$ cat src/rtl/cpu_defs.sv
// Shared fetch-stage definitions: datapath width, ID flush codes, fetch FSM encoding.
package cpu_defs;
    localparam int WORD_SIZE       = 16;
    localparam int FLUSH_CODE_SIZE = 3;

    localparam logic [FLUSH_CODE_SIZE-1:0] NICE_PRED = 3'd0;
    localparam logic [FLUSH_CODE_SIZE-1:0] JMP_FLUSH = 3'd1;
    localparam logic [FLUSH_CODE_SIZE-1:0] BR_FLUSH  = 3'd2;
    localparam logic [FLUSH_CODE_SIZE-1:0] NBR_FLUSH = 3'd3;
    localparam logic [FLUSH_CODE_SIZE-1:0] JR_FLUSH  = 3'd4;

    typedef enum logic [1:0] {
        ST_FETCH = 2'd0,
        ST_HOLD  = 2'd1,
        ST_DROP  = 2'd2
    } fetch_state_t;
endpackage

$ cat src/rtl/fetch_redirect_mux.sv
// Decodes the ID flush code into a redirect strobe and target PC; purely combinational.
// Zero latency, no backpressure; unused codes read as a correct prediction.
module fetch_redirect_mux
    import cpu_defs::*;
#(
    parameter int W = WORD_SIZE
) (
    input  logic [FLUSH_CODE_SIZE-1:0] flush_code_i,
    input  logic [W-1:0]               jmp_target_i,
    input  logic [W-1:0]               br_target_i,
    input  logic [W-1:0]               nbr_target_i,
    input  logic [W-1:0]               jr_target_i,
    output logic                       redirect_vld_o,
    output logic [W-1:0]               target_o
);
    always_comb begin
        redirect_vld_o = 1'b1;
        target_o       = '0;
        case (flush_code_i)
            JMP_FLUSH: target_o = jmp_target_i;
            BR_FLUSH:  target_o = br_target_i;
            NBR_FLUSH: target_o = nbr_target_i;
            JR_FLUSH:  target_o = jr_target_i;
            default:   redirect_vld_o = 1'b0;
        endcase
    end
endmodule

$ cat src/rtl/if_fetch_unit.sv
// Instruction fetch: drives PC to BTB/I-cache, fills IF/ID; same-cycle hit gives 1 instr/cycle.
// ID stall parks one returned word in a skid (i_req drops); a flush during a miss drains the stale word.
module if_fetch_unit #(
    parameter int                   WORD_SIZE = cpu_defs::WORD_SIZE,
    parameter logic [WORD_SIZE-1:0] RESET_PC  = '0
) (
    input  logic                                 clk,
    input  logic                                 reset,
    input  logic                                 stall,
    input  logic [cpu_defs::FLUSH_CODE_SIZE-1:0] flush_code,
    input  logic [WORD_SIZE-1:0]                 jmp_target,
    input  logic [WORD_SIZE-1:0]                 br_target,
    input  logic [WORD_SIZE-1:0]                 fw_rf_read_data1,
    input  logic [WORD_SIZE-1:0]                 btb_pred,
    output logic [WORD_SIZE-1:0]                 pc,
    output logic                                 i_req,
    output logic [WORD_SIZE-1:0]                 i_addr,
    input  logic                                 i_ready,
    input  logic [WORD_SIZE-1:0]                 i_data,
    output logic [WORD_SIZE-1:0]                 instr_ID,
    output logic [WORD_SIZE-1:0]                 pc_1_ID,
    output logic [WORD_SIZE-1:0]                 pred_ID,
    output logic                                 valid_ID
);
    import cpu_defs::*;

    fetch_state_t         state_q;
    logic [WORD_SIZE-1:0] pc_q;
    logic [WORD_SIZE-1:0] instr_q;
    logic [WORD_SIZE-1:0] pc1_q;
    logic [WORD_SIZE-1:0] pred_q;
    logic                 valid_q;
    logic [WORD_SIZE-1:0] skid_instr_q;
    logic [WORD_SIZE-1:0] skid_pc1_q;
    logic [WORD_SIZE-1:0] skid_pred_q;
    logic [WORD_SIZE-1:0] redir_q;
    logic [WORD_SIZE-1:0] redir_d;
    logic [WORD_SIZE-1:0] pc_plus1;
    logic                 redirect_vld;
    logic [WORD_SIZE-1:0] redirect_tgt;

    fetch_redirect_mux #(.W(WORD_SIZE)) u_redirect_mux (
        .flush_code_i   (flush_code),
        .jmp_target_i   (jmp_target),
        .br_target_i    (br_target),
        .nbr_target_i   (pc1_q),
        .jr_target_i    (fw_rf_read_data1),
        .redirect_vld_o (redirect_vld),
        .target_o       (redirect_tgt)
    );

    assign pc_plus1 = pc_q + WORD_SIZE'(1);
    // Newest flush wins while draining a stale fetch.
    assign redir_d  = redirect_vld ? redirect_tgt : redir_q;

    assign pc       = pc_q;
    assign i_addr   = pc_q;
    assign i_req    = ~reset & (state_q != ST_HOLD);
    assign instr_ID = instr_q;
    assign pc_1_ID  = pc1_q;
    assign pred_ID  = pred_q;
    assign valid_ID = valid_q;

    always_ff @(posedge clk or posedge reset) begin
        if (reset) begin
            state_q      <= ST_FETCH;
            pc_q         <= RESET_PC;
            instr_q      <= '0;
            pc1_q        <= '0;
            pred_q       <= '0;
            valid_q      <= 1'b0;
            skid_instr_q <= '0;
            skid_pc1_q   <= '0;
            skid_pred_q  <= '0;
            redir_q      <= '0;
        end else begin
            case (state_q)
                ST_FETCH: begin
                    if (redirect_vld) begin
                        valid_q <= 1'b0;
                        if (i_ready) begin
                            pc_q <= redirect_tgt;
                        end else begin
                            // Keep i_addr stable until the outstanding miss returns.
                            redir_q <= redirect_tgt;
                            state_q <= ST_DROP;
                        end
                    end else if (i_ready) begin
                        if (!stall) begin
                            instr_q <= i_data;
                            pc1_q   <= pc_plus1;
                            pred_q  <= btb_pred;
                            valid_q <= 1'b1;
                            pc_q    <= btb_pred;
                        end else begin
                            skid_instr_q <= i_data;
                            skid_pc1_q   <= pc_plus1;
                            skid_pred_q  <= btb_pred;
                            state_q      <= ST_HOLD;
                        end
                    end else if (!stall) begin
                        valid_q <= 1'b0;
                    end
                end
                ST_HOLD: begin
                    if (redirect_vld) begin
                        pc_q    <= redirect_tgt;
                        valid_q <= 1'b0;
                        state_q <= ST_FETCH;
                    end else if (!stall) begin
                        instr_q <= skid_instr_q;
                        pc1_q   <= skid_pc1_q;
                        pred_q  <= skid_pred_q;
                        valid_q <= 1'b1;
                        pc_q    <= skid_pred_q;
                        state_q <= ST_FETCH;
                    end
                end
                ST_DROP: begin
                    redir_q <= redir_d;
                    if (i_ready) begin
                        pc_q    <= redir_d;
                        state_q <= ST_FETCH;
                    end
                end
                default: state_q <= ST_FETCH;
            endcase
        end
    end
endmodule
$ cat config.mk
export PLATFORM = asap7
export DESIGN_NAME = if_fetch_unit
export DESIGN_NICKNAME = d
export VERILOG_FILES = /design/src/rtl/cpu_defs.sv /design/src/rtl/fetch_redirect_mux.sv /design/src/rtl/if_fetch_unit.sv
export SDC_FILE = /design/constraint.sdc
export NUM_CORES = 1
export LEC_CHECK = 0
export ABC_CLOCK_PERIOD_IN_PS = 365
export BUFFER_PORTS_ARGS = -buffer_cell BUFx2_ASAP7_75t_R
export CAP_MARGIN = 5
export CELL_PAD_IN_SITES_DETAIL_PLACEMENT = 1
export CELL_PAD_IN_SITES_GLOBAL_PLACEMENT = 1
export CORE_ASPECT_RATIO = 0.5
export CORE_MARGIN = 2
export CORE_UTILIZATION = 41
export CORNER = BC
export DETAILED_ROUTE_END_ITERATION = 12
export GPL_TIMING_DRIVEN = 0
export MAX_ROUTING_LAYER = M5
export PLACE_DENSITY = 0.83
export SYNTH_ARGS = -nofsm -noshare
export SYNTH_HDL_FRONTEND = slang
export SYNTH_SLANG_ARGS = --single-unit
$ cat constraint.sdc
# times in ps, capacitances in fF
create_clock -name clk -period 365 [get_ports clk]
set_input_delay 36.5 -clock clk [delete_from_list [all_inputs] [get_ports clk]]
set_output_delay 36.5 -clock clk [all_outputs]
set_load 2 [all_outputs]
---- Word-level counts from Yosys, hierarchy flattened ----
Index checks and enable logic that the tools add are counted.
cells by class
  add/sub/neg operators ................... 1
  equality and inequality tests ........... 21
  muxes and demuxes ....................... 43
  bitwise gates (word level) .............. 3
  reduce and logical (&&, ||, !) cells .... 11
operator list
  kind                                                                    number
  16-bit 2-to-1 mux                                                       22
  16-bit case mux with 2 select lines                                     4
  16-bit case mux with 4 select lines                                     1
  16-bit case mux with 3 select lines                                     1
  16-bit by 1-bit adder with 16-bit output (second input constant)        1
  2-bit inequality test (second input constant)                           8
  3-bit inequality test (second input constant)                           5
  2-bit 2-to-1 mux                                                        7
  5-bit AND reduction                                                     2
  3-bit by 2-bit equality test with 1-bit output (second input constant)  2
  1-bit 2-to-1 mux                                                        6
  2-bit case mux with 3 select lines                                      1
  6-bit AND reduction                                                     1
  4-bit inequality test (second input constant)                           1
  4-bit AND reduction                                                     1
  2-bit nonzero test                                                      2
  4-bit OR reduction                                                      1
  3-bit by 1-bit equality test with 1-bit output (second input constant)  1
  3-bit equality test (second input constant)                             1
  3-bit AND reduction                                                     1
  3-bit nonzero test                                                      1
  2-bit by 1-bit equality test with 1-bit output (second input constant)  1
  2-bit equality test (second input constant)                             1
  2-bit logical NOT                                                       1
  5 further kinds                                                         6
word-level totals
  flip-flop bits (word level) ............. 131
  input bits .............................. 87
  output and inout bits ................... 82
  logic and storage cells ................. 89

---- Logic depth before layout (Yosys ltp) ----
Gate-level depths: netlist of run 1.
  depth after elaboration ................. 6
  gate-level depth with buffers ........... 8
  gate-level depth less buffers ........... 5

---- Hierarchy ----
Synthesis of run 1 repeated with hierarchy kept, for this count alone.
second synthesis, totals
  cell total of the unflattened synthesis .. 783
  area, all modules ....................... 107.688 um^2
by module, submodules not included
  module              times used  cells each  area each (um^2)  sequential area each (um^2)
  if_fetch_unit       1           704         99.450            49.659
  fetch_redirect_mux  1           79          8.238             0.000

---- Worst setup path before layout of run 1 ----
OpenSTA, ideal clock, no wires.
  kind .................................... input-to-output
  from .................................... input reset
  to ...................................... output i_req
  arrival time ............................ 361.9 ps
  path slack .............................. -33.4 ps
  cell stages on the path ................. 2
  path buffers ............................ 0
  path through ............................ INVx1 > AND2x2
between the ends
  word-level cells in the longest chain between the ends .. 2
ends and longest elaborated chain
  element          line                 RTL
  start, declared  if_fetch_unit.sv:8   input logic reset,
  1-bit NOT        if_fetch_unit.sv:58  assign i_req = ~reset & (state_q != ST_HOLD);
  1-bit AND        if_fetch_unit.sv:58
  end, declared    if_fetch_unit.sv:16  output logic i_req,
No other way between the ends.

---- Worst setup path after layout of run 1 ----
  from .................................... register state_q[0]
  to ...................................... output i_req
between the ends
  word-level cells in the longest chain between the ends .. 2
ends and longest elaborated chain
  element                                           line                 RTL
  start, declared                                   if_fetch_unit.sv:27  fetch_state_t state_q;
  start signal, assigned                            if_fetch_unit.sv:66  state_q <= ST_FETCH;
  start signal, assigned                            if_fetch_unit.sv:86  state_q <= ST_DROP;
  start signal, assigned                            if_fetch_unit.sv:99  state_q <= ST_HOLD;
  2-bit by 1-bit inequality test with 1-bit output  if_fetch_unit.sv:58
  1-bit AND                                         if_fetch_unit.sv:58
No other way between the ends.

==> impl_metrics.py, run 1 <==
metrics = {
    "outcome": {
        "outcome": "complete, no violations",
    },
    "global_routing": {
        "grt_max_degree": 59,
        "grt-ovfl-total": 0,
        "grt_use_total_pct": 11.93,
        "grt_first_pass_wirelength_mm": 4.964,
        "grt_pass1_vias": 8780,
    },
    "synth": {
        "synth_compound_gate_area_share_pct": 26.61,
        "synth-xor-area-share_pct": 1.734,
        "synth_cell_type_count": 38,
        "post-synth-top-area-cell": "DFFASRHQNx1",
        "netlist_area_um2": 112.7,
        "yosysSeqAreaShare_pct": 44.07,
        "synth_cells": 789,
        "ys_warn_count": 1,
        "avgSynthCellArea_um2": 0.1428,
        "yosys.area_share.simple_pct": 18.49,
        "yosysTopAreaCellShare_pct": 44.07,
        "synth_adder_area_share_pct": 0,
        "synth_comb_area_leader": "compound AO/OA/AOI/OAI gates",
        "async_flop_share_pct": 100.0,
        "ys_seq_elements": 131,
        "ys.flop_type": "DFFASRHQNx1",
        "netlist_top_cells_area": "DFFASRHQNx1 (44%), NAND2x1 (9.9%), OA21x2 (6.4%)",
    },
    "timing": {
        "finalCritPeriodShare_pct": 81.54,
        "fin_setup_tns_ps": 0,
        "rsz0062_at_grt": "no",
        "setup_slack_ps": 67.37,
        "fmax_mhz": 3360,
        "slew_headroom_pct": 71.06,
        "setup_viol": 0,
        "slew_viol_final": 0,
        "skew_ps": 6.104,
        "fin_crit_ps": 297.6,
        "worst_pin_slew_ps": 92.60,
        "final_hold_viol_count": 0,
    },
    "die": {
        "core.rowCount": 42,
        "initial_core_util_pct": 42.50,
        "die_w_um": 27.45,
        "die_y_um": 15.72,
        "io_pins": 169,
        "core_area_um2": 265.2,
        "die_area_um2": 431.5,
    },
    "power": {
        "p_total_mw": 2.364,
        "p_leak_nw": 78.83,
        "ir_worst_vdd_v": 0.005383,
        "power_density_nw_per_um2": 16450,
    },
    "finish": {
        "fin_area_um2": 143.7,
        "nNetsFinal": 1234,
        "layout_commonest_cell": "BUFx2",
        "area_delta_synth_final_pct": 27.52,
        "finish.utilization_pct": 54.20,
        "drive_gt1_share_pct": 46.33,
        "layout_common_cells": "BUFx2 (271), DFFASRHQNx1 (131), TIEHIx1 (131)",
        "antennaDiodeCount": 0,
    },
    "cts": {
        "clock_path_buffers": 2,
        "cts_sinks": 131,
        "htree_levels": 4,
        "insertion_delay_ps": 60,
        "clock-root-buffer": "BUFx8",
        "cts_tree": "done",
        "cts_setup_buffers": 0,
        "cts_buffers": 17,
        "cts_resized": 0,
        "postCtsHoldBufs": 40,
        "clkTransAtPathRegs_ps": 9,
    },
    "min_path": {
        "min_from": "i_data[3]",
        "whs_path_depth": 3,
        "hold_class": "input port to register",
        "holdPathEnd": "skid_instr_q[3]",
    },
    "critical_path": {
        "required_ps": 329,
        "rr_startpoint": "state_q[0]",
        "r2r_slack_ps": 137,
        "path_class": "register to primary output",
        "worstSetupStartpointType": "register",
        "critPathCaptureType": "primary output",
        "crit_path_max_fanout": 10,
        "reg2reg_depth": 8,
        "regToRegEndpoint": "i_addr[3]",
        "arrival_ps": 261,
    },
    "routing": {
        "drt-total-wl_mm": 3.316,
        "route.detailed.drc": 0,
        "vias": 9173,
        "wire_per_inst_um": 2.668,
        "avgViaCountPerCell": 7.380,
        "drt_iter0_drc": 235,
        "ant_nets": 0,
        "dr.pass1.iters": 4,
    },
    "placement": {
        "placed_cell_area_um2": 133.7,
        "place_congestion": 0.6347,
        "post-place-ws_ps": 131.2,
        "port_buffers": 167,
        "dp_hpwl_mm": 2.580,
    },
    "job": {
        "cap_violations": 0,
    },
}
per-layer routing:
metal  GRT usage (%)  vias to the layer above  routed length, um
M1                 -                     3272                  -
M2             19.61                     5160               1181
M3             18.81                      577               1613
M4             2.562                      164                313
M5             3.691                        0                207
M6                 -                        0                  0
M7                 -                        -                  0
worst max-delay path: stages, from the launching register on:
cell	delay [ps]
DFFASRHQNx1	39
BUFx3	20
INVx1	11
BUFx2	28
NAND2x1	29
BUFx2	33
AND2x2	20
BUFx2	15
cells by family (layout without fill, tap and decap cells):
group | count (synthesis) | count (layout)
AO/OA/AOI/OAI | 254 | 254
XOR/XNOR | 12 | 12
buffers and inverters | 158 | 398
flip-flops | 131 | 131
other | 1 | 131
AND/OR/NAND/NOR | 233 | 233
area by class of cell:
cell class                      instances  area, um2
Inverter                               82      3.616
Fill cell                            1848      121.5
Clock buffer                           29      6.969
Sequential cell                       131      49.66
Clock inverter                          2     0.1458
Timing Repair Buffer                  209      15.73
Tie cell                              131      5.730
Buffer                                 76      6.619
Tap cell                               84      2.449
Multi-Input combinational cell        499      52.78
where the power goes:
part	switching, mW	internal [mW]
sequential	0.128	0.711
combinational	0.363	0.383
clock	0.247	0.532
total	0.738	1.63
synth_stat cells, types with 2 or more instances:
cell,number
AO21x1,53
AND2x2,46
BUFx12f,3
BUFx2,58
AOI211x1,2
NOR2x1,20
DFFASRHQNx1,131
OR4x1,2
XNOR2x1,2
AOI21x1,12
OAI21x1,4
AND3x1,7
OR4x2,3
OR5x1,3
AO33x2,16
INVx1,82
BUFx3,10
AOI22x1,5
XNOR2x2,9
NAND2x1,128
OA211x2,53
OA31x2,16
OR3x1,16
AOI221x1,3
AND4x1,2
AO221x1,7
OA21x2,71
AO32x1,11
BUFx6f,5
how the worst max path moves through the flow:
stage	from	slack, ps	depth (start not counted)	end
finish	state_q[0]	67	7	i_req
global route	state_q[0]	60	7	i_req
CTS	state_q[0]	68	7	i_req
detailed placement	flush_code[2]	131	8	i_addr[2]
global placement	reset	26	4	i_req
floorplan	reset	114	2	i_req
metrics by stage:
stage          hold WS [ps]  std cells
3_5_place_dp          38.69       1172
5_1_grt              0.7367       1243
3_3_place_gp          38.30       1170
2_1_floorplan         35.96        919
4_1_cts              0.1035       1243
6_report              3.973       1243
registers in the layout, summed over array words and instances (netlist names):
signal / count
skid_instr_q: 16
valid_ID: 1
redir_q: 16
instr_ID: 16
skid_pc1_q: 16
i_addr: 16
state_q: 2
pc_1_ID: 16
pred_ID: 16
skid_pred_q: 16
Note: power is estimated with default switching activity, not from simulation.
==> inputs of run 2 (changes only) <==
- ABC_CLOCK_PERIOD_IN_PS: 365 -> 270
- clock period: 365 -> 270 ps (I/O delays scaled with it)
==> run 2 against run 1 <==
  * Clock skew rose by 0.37 ps
  * Setup slack lost 51 ps
  * Clock-buffer cell count did not move
  * Clock power grew 36%
  * Sequential share of layout area shrank 0.66 points
  * Flip-flop and latch count unchanged
  * Via count up 3.0%
  * Sequential power is 35% higher
  * Total power rose by 36%
  * Global-route usage is 0.31 points higher
  * Largest power group unchanged
  * Combinational power grew 37%
  * Die area did not move
==> impl_metrics.py, run 2 (synthesized netlist as in run 1, its figures left out) <==
metrics = {
    "timing": {
        "slew_headroom_pct": 75.51,
        "rsz0062_at_grt": "no",
        "skew_ps": 6.478,
        "fin_crit_ps": 253.4,
        "final_hold_viol_count": 0,
        "fmax_mhz": 3947,
        "slew_viol_final": 0,
        "worst_pin_slew_ps": 78.37,
        "setup_viol": 0,
        "finalCritPeriodShare_pct": 93.84,
        "setup_slack_ps": 16.63,
    },
    "power": {
        "ir_worst_vdd_v": 0.007293,
        "p_total_mw": 3.216,
        "power_density_nw_per_um2": 21950,
        "power.share.clock_pct": 32.9,
        "p_int_mw": 2.207,
        "p_switching_mw": 1.009,
        "seq_power_share_pct": 35.3,
        "p_leak_nw": 81.09,
        "sw_frac_of_total_pct": 31.37,
        "comb_power_share_pct": 31.9,
    },
    "routing": {
        "wl_m3_mm": 1.680,
        "drt_iter0_drc": 294,
        "avgViaCountPerCell": 7.385,
        "wire_per_inst_um": 2.679,
        "ant_nets": 0,
        "dr.pass1.iters": 4,
        "drt-total-wl_mm": 3.426,
        "vias": 9445,
        "drt-m2-wl_mm": 1.218,
        "route.detailed.drc": 0,
        "wl_m4_um": 319,
    },
    "critical_path": {
        "reg2reg_depth": 8,
        "cp_slowest_cell": "DFFASRHQNx1",
        "crit_path_max_fanout": 10,
        "regToRegEndpoint": "i_addr[3]",
        "arrival_ps": 226,
        "rr_startpoint": "state_q[0]",
        "crit_buf_inv": 4,
        "required_ps": 243,
        "cpPeakStageDelay_ps": 39,
        "worstSetupStartpointType": "register",
        "critPathCaptureType": "primary output",
        "cpMostUsedCell": "BUFx2",
        "r2r_slack_ps": 40,
        "critical-path-top-delay-family": "buffers and inverters",
        "path_class": "register to primary output",
        "crit_chain": "BUFx3 -> INVx1 -> BUFx2 -> NAND2x2 -> AND2x2 -> BUFx2",
    },
    "cts": {
        "cts_buffers": 17,
        "clock-root-buffer": "BUFx8",
        "clkTransAtPathRegs_ps": 10,
        "cts_sinks": 131,
        "htree_levels": 4,
        "cts_tree": "done",
        "insertion_delay_ps": 60,
        "clock_path_buffers": 2,
    },
    "placement": {
        "post-place-ws_ps": 45.74,
        "place_congestion": 0.6347,
        "dp_hpwl_mm": 2.580,
        "port_buffers": 167,
    },
    "finish": {
        "layout_commonest_cell": "BUFx2",
        "antennaDiodeCount": 0,
        "area_delta_synth_final_pct": 29.99,
        "fillers": 1879,
        "layout_common_cells": "BUFx2 (300), DFFASRHQNx1 (131), TIEHIx1 (131)",
        "nNetsFinal": 1270,
        "drive_gt1_share_pct": 48.03,
    },
    "global_routing": {
        "grt-ovfl-total": 0,
        "grt_pass1_vias": 8939,
        "grt_first_pass_wirelength_mm": 5.093,
        "grt_max_degree": 59,
        "grt_use_total_pct": 12.23,
    },
    "min_path": {
        "holdPathEnd": "skid_instr_q[4]",
        "whs_path_depth": 4,
        "min_from": "i_data[4]",
        "hold_class": "input port to register",
    },
    "die": {
        "core_area_um2": 265.2,
        "core.rowCount": 42,
        "die_area_um2": 431.5,
        "io_pins": 169,
        "die_y_um": 15.72,
        "initial_core_util_pct": 42.50,
        "die_w_um": 27.45,
    },
    "outcome": {
        "outcome": "complete, no violations",
    },
    "job": {
        "cap_violations": 0,
    },
}
## run 2: cell count changes in the layout (fill, tap and decap cells not counted)
cell     previous run  this run
NAND2x1           128       127
BUFx3              10        17
BUFx2             271       300
NAND2x2             0         1
## run 2: repair_timing
| item | CTS | global route |
|---|---|---|
| hold endpoints to repair | 64 | 0 |
| endpoints found under the setup margin | 1 | 1 |
| setup buffers | 0 | 7 |
| gates resized for setup | 1 | 0 |
| hold buffers | 70 | 0 |
| pin swaps | 0 | 1 |
## run 2: worst reg2reg max path, stage by stage (launching register included)
cell	delay [ps]
DFFASRHQNx1	38
BUFx3	21
INVx1	13
BUFx2	31
AO211x2	27
BUFx2	29
NOR2x1	13
OR3x1	29
OA31x2	21
## run 2: final cells by class
cell class / instances / area [um2] / share of cell area, %
multi-input cells: 499 / 52.84 / 36.07
flip-flops and latches: 131 / 49.66 / 33.90
repair buffers: 246 / 18.53 / 12.65
clock buffers: 29 / 6.969 / 4.758
plain buffers: 75 / 6.546 / 4.469
tie cells: 131 / 5.730 / 3.912
inverters: 82 / 3.616 / 2.468
well taps: 84 / 2.449 / 1.672
clock inverters: 2 / 0.1458 / 0.09953
## run 2: worst max path at each step
stage | start | endpoint | cells past startpoint
final | state_q[0] | i_req | 6
after global routing | state_q[0] | i_req | 6
after CTS | state_q[0] | i_req | 6
after detailed placement | flush_code[2] | i_addr[2] | 8
after global placement | reset | i_req | 4
after floorplan | reset | i_req | 2
## run 2: power by group through the flow
stage | Combinational, mW | Clock, mW | Sequential [mW]
2_1_floorplan | 0.727 | 0 | 1.12
3_3_place_gp | 0.982 | 0 | 1.14
3_5_place_dp | 0.999 | 0 | 1.14
4_1_cts | 1.03 | 1.06 | 1.13
5_1_grt | 1.07 | 1.09 | 1.14
6_report | 1.02 | 1.06 | 1.13
## run 2: through the flow
stage	cells	setup TNS, ps	instance area, um2	hold WS (ps)	util, %
CTS	1272	0	145.9	1.355	55.01
finish	1279	0	146.5	5.110	55.25
global route	1279	0	146.5	3.197	55.25
detailed placement	1172	0	133.7	38.24	50.41
global placement	1170	-50.02	133.0	38.30	50.17
floorplan	919	0	118.4	26.46	-
## run 2: routing by layer
metal	share of wire, %	GRT usage, %
M2	36	20.10
M7	0	-
M5	6.0	3.766
M6	0	-
M3	49	19.39
M4	9.3	2.544
==> inputs of run 3 (changes only) <==
--- a/config.mk
+++ b/config.mk
@@ -7,3 +7,3 @@
 export LEC_CHECK = 0
-export ABC_CLOCK_PERIOD_IN_PS = 270
+export ABC_CLOCK_PERIOD_IN_PS = 310
 export BUFFER_PORTS_ARGS = -buffer_cell BUFx2_ASAP7_75t_R
@@ -14,4 +14,5 @@
 export CORE_MARGIN = 2
-export CORE_UTILIZATION = 41
+export CORE_UTILIZATION = 49
 export CORNER = BC
+export CTS_CLUSTER_SIZE = 30
 export DETAILED_ROUTE_END_ITERATION = 12
@@ -19,3 +20,3 @@
 export MAX_ROUTING_LAYER = M5
-export PLACE_DENSITY = 0.83
+export PLACE_DENSITY = 0.92
 export SYNTH_ARGS = -nofsm -noshare
==> constraint.sdc (replaced) <==
# times in ps, capacitances in fF
create_clock -name clk -period 310 [get_ports clk]
set_input_delay 31 -clock clk [delete_from_list [all_inputs] [get_ports clk]]
set_output_delay 31 -clock clk [all_outputs]
set_load 1 [all_outputs]
==> run 3 against run 2 <==
  * Non-clock buffer count is 24 lower
  * Routed wire length is 4.9% higher
  * Critical path depth is 1 higher
  * Global-route usage is 2.8 points higher
  * First-iteration DRC count is 9.9% lower
  * Critical endpoint unchanged
  * Design area is 1.4% lower
  * Hold slack worse by 4.0 ps
  * Core utilization is 8.9 points higher
  * Total power is 14% lower
  * Clock-buffer cell count is 4 lower
==> impl_metrics.py, run 3 (synthesized netlist as in run 1, its figures left out) <==
metrics = {
    "global_routing": {
        "use_m3_pct": 23.98,
        "grt_use_m2_pct": 24.60,
        "grt_max_degree": 53,
        "grt_first_pass_wirelength_mm": 5.346,
        "grt_pass1_vias": 8925,
        "grt_util_m4_pct": 3.903,
        "grt.busiest_layer": "M2",
        "grt_use_total_pct": 15.03,
        "grt-ovfl-total": 0,
    },
    "routing": {
        "drt_iter0_drc": 265,
        "avgViaCountPerCell": 7.645,
        "dr.pass1.iters": 4,
        "ant_nets": 0,
        "route.detailed.drc": 0,
        "drt-total-wl_mm": 3.594,
        "wire_per_inst_um": 2.875,
        "vias": 9556,
    },
    "finish": {
        "nNetsFinal": 1246,
        "finalNonFillerCells": 1250,
        "fin_area_um2": 144.4,
        "drive_gt1_share_pct": 46.93,
        "layout_common_cells": "BUFx2 (280), DFFASRHQNx1 (131), TIEHIx1 (131)",
        "area_delta_synth_final_pct": 28.13,
        "antennaDiodeCount": 0,
        "fillers": 1700,
        "finish.utilization_pct": 64.12,
        "layout_commonest_cell": "BUFx2",
    },
    "critical_path": {
        "critPathCapture": "i_req",
        "required_ps": 279,
        "rr_startpoint": "i_addr[2]",
        "cpMostUsedCell": "BUFx2",
        "crit_path_max_fanout": 10,
        "worstSetupStartpointType": "register",
        "regToRegEndpoint": "pc_1_ID[15]",
        "cp_slowest_cell": "DFFASRHQNx1",
        "path_class": "register to primary output",
        "startpoint": "state_q[0]",
        "cpPeakStageDelay_ps": 39,
        "reg2reg_depth": 5,
        "crit_chain": "BUFx3 -> INVx1 -> BUFx2 -> NAND2x1 -> BUFx2 -> AND2x2 -> BUFx2",
        "critPathCaptureType": "primary output",
        "arrival_ps": 258,
        "r2r_slack_ps": 77,
    },
    "timing": {
        "fmax_mhz": 3455,
        "worst_pin_slew_ps": 113.7,
        "fin_crit_ps": 289.4,
        "fin_setup_tns_ps": 0,
        "final_hold_viol_count": 0,
        "slew_headroom_pct": 64.47,
        "hold_ws_ps": 1.136,
        "setup_slack_ps": 20.58,
        "slew_viol_final": 0,
        "rsz0062_at_grt": "no",
        "finalCritPeriodShare_pct": 93.36,
        "skew_ps": 7.718,
        "setup_viol": 0,
    },
    "power": {
        "sw_frac_of_total_pct": 31.53,
        "p_int_mw": 1.897,
        "comb_power_share_pct": 30.8,
        "seq_power_share_pct": 35.9,
        "p_total_mw": 2.770,
        "p_switching_mw": 0.8734,
        "power_density_nw_per_um2": 19190,
        "p_leak_nw": 79.33,
        "ir_worst_vdd_v": 0.007424,
        "power.share.clock_pct": 33.3,
    },
    "job": {
        "cap_violations": 0,
    },
    "cts": {
        "cts_buffers": 17,
        "clock_path_buffers": 2,
        "htree_levels": 4,
        "cts_setup_buffers": 0,
        "insertion_delay_ps": 63,
        "cts_tree": "done",
        "clock-root-buffer": "BUFx8",
        "cts_sinks": 131,
        "clkTransAtPathRegs_ps": 10,
    },
    "outcome": {
        "outcome": "complete, no violations",
    },
    "die": {
        "core.rowCount": 39,
        "initial_core_util_pct": 50.05,
        "die_w_um": 25.45,
        "core_area_um2": 225.2,
        "die_area_um2": 374.6,
        "die_y_um": 14.72,
        "io_pins": 169,
    },
    "placement": {
        "dp_hpwl_mm": 2.563,
        "place_congestion": 0.6392,
        "post-place-ws_ps": 79.57,
        "placed_cell_area_um2": 133.5,
        "dp.cells": 1166,
        "port_buffers": 167,
    },
    "min_path": {
        "hold_class": "input port to async pin",
    },
}
run 3: worst max-delay path, delay by kind of cell, from the launching register on:
| kind | cells | cell delay (ps) |
|---|---|---|
| buffers and inverters | 5 | 106 |
| DFF | 1 | 39 |
| and+or+nand+nor | 2 | 48 |
run 3: per-layer routing:
metal / part of all wire (%) / routed length, um
M2: 33 / 1178
M3: 49 / 1766
M4: 13 / 463
M5: 5.2 / 186
M6: 0 / 0
M7: 0 / 0
run 3: how the worst min path moves through the flow:
stage	cells past startpoint	to	start
2_1_floorplan	1	state_q[0]	stall
3_3_place_gp	1	pc_1_ID[9]	pc_1_ID[9]
3_5_place_dp	1	pc_1_ID[9]	pc_1_ID[9]
4_1_cts	4	state_q[0]	i_ready
5_1_grt	4	state_q[0]	i_ready
6_report	3	instr_ID[7]	reset
run 3: power by group through the flow:
stage	clock (mW)	sequential [mW]	combinational (mW)
after floorplan	0	0.977	0.593
after global placement	0	0.998	0.808
after detailed placement	0	0.998	0.827
after CTS	0.921	0.990	0.851
after global routing	0.948	1.00	0.893
final	0.923	0.994	0.853
run 3: cell type report:
| type | instances | area [um2] | share of cell area [%] |
|---|---|---|---|
| Multi-Input combinational cell | 499 | 52.78 | 36.55 |
| Tap cell | 78 | 2.274 | 1.575 |
| Timing Repair Buffer | 221 | 16.61 | 11.50 |
| Clock inverter | 7 | 0.5249 | 0.3635 |
| Clock buffer | 25 | 6.576 | 4.554 |
| Buffer | 76 | 6.619 | 4.584 |
| Tie cell | 131 | 5.730 | 3.968 |
| Inverter | 82 | 3.616 | 2.504 |
| Sequential cell | 131 | 49.66 | 34.39 |
run 3: what timing repair did:
action	in CTS	in global routing
resized for setup	0	0
hold buffers	52	0
endpoints found under the hold margin	75	0
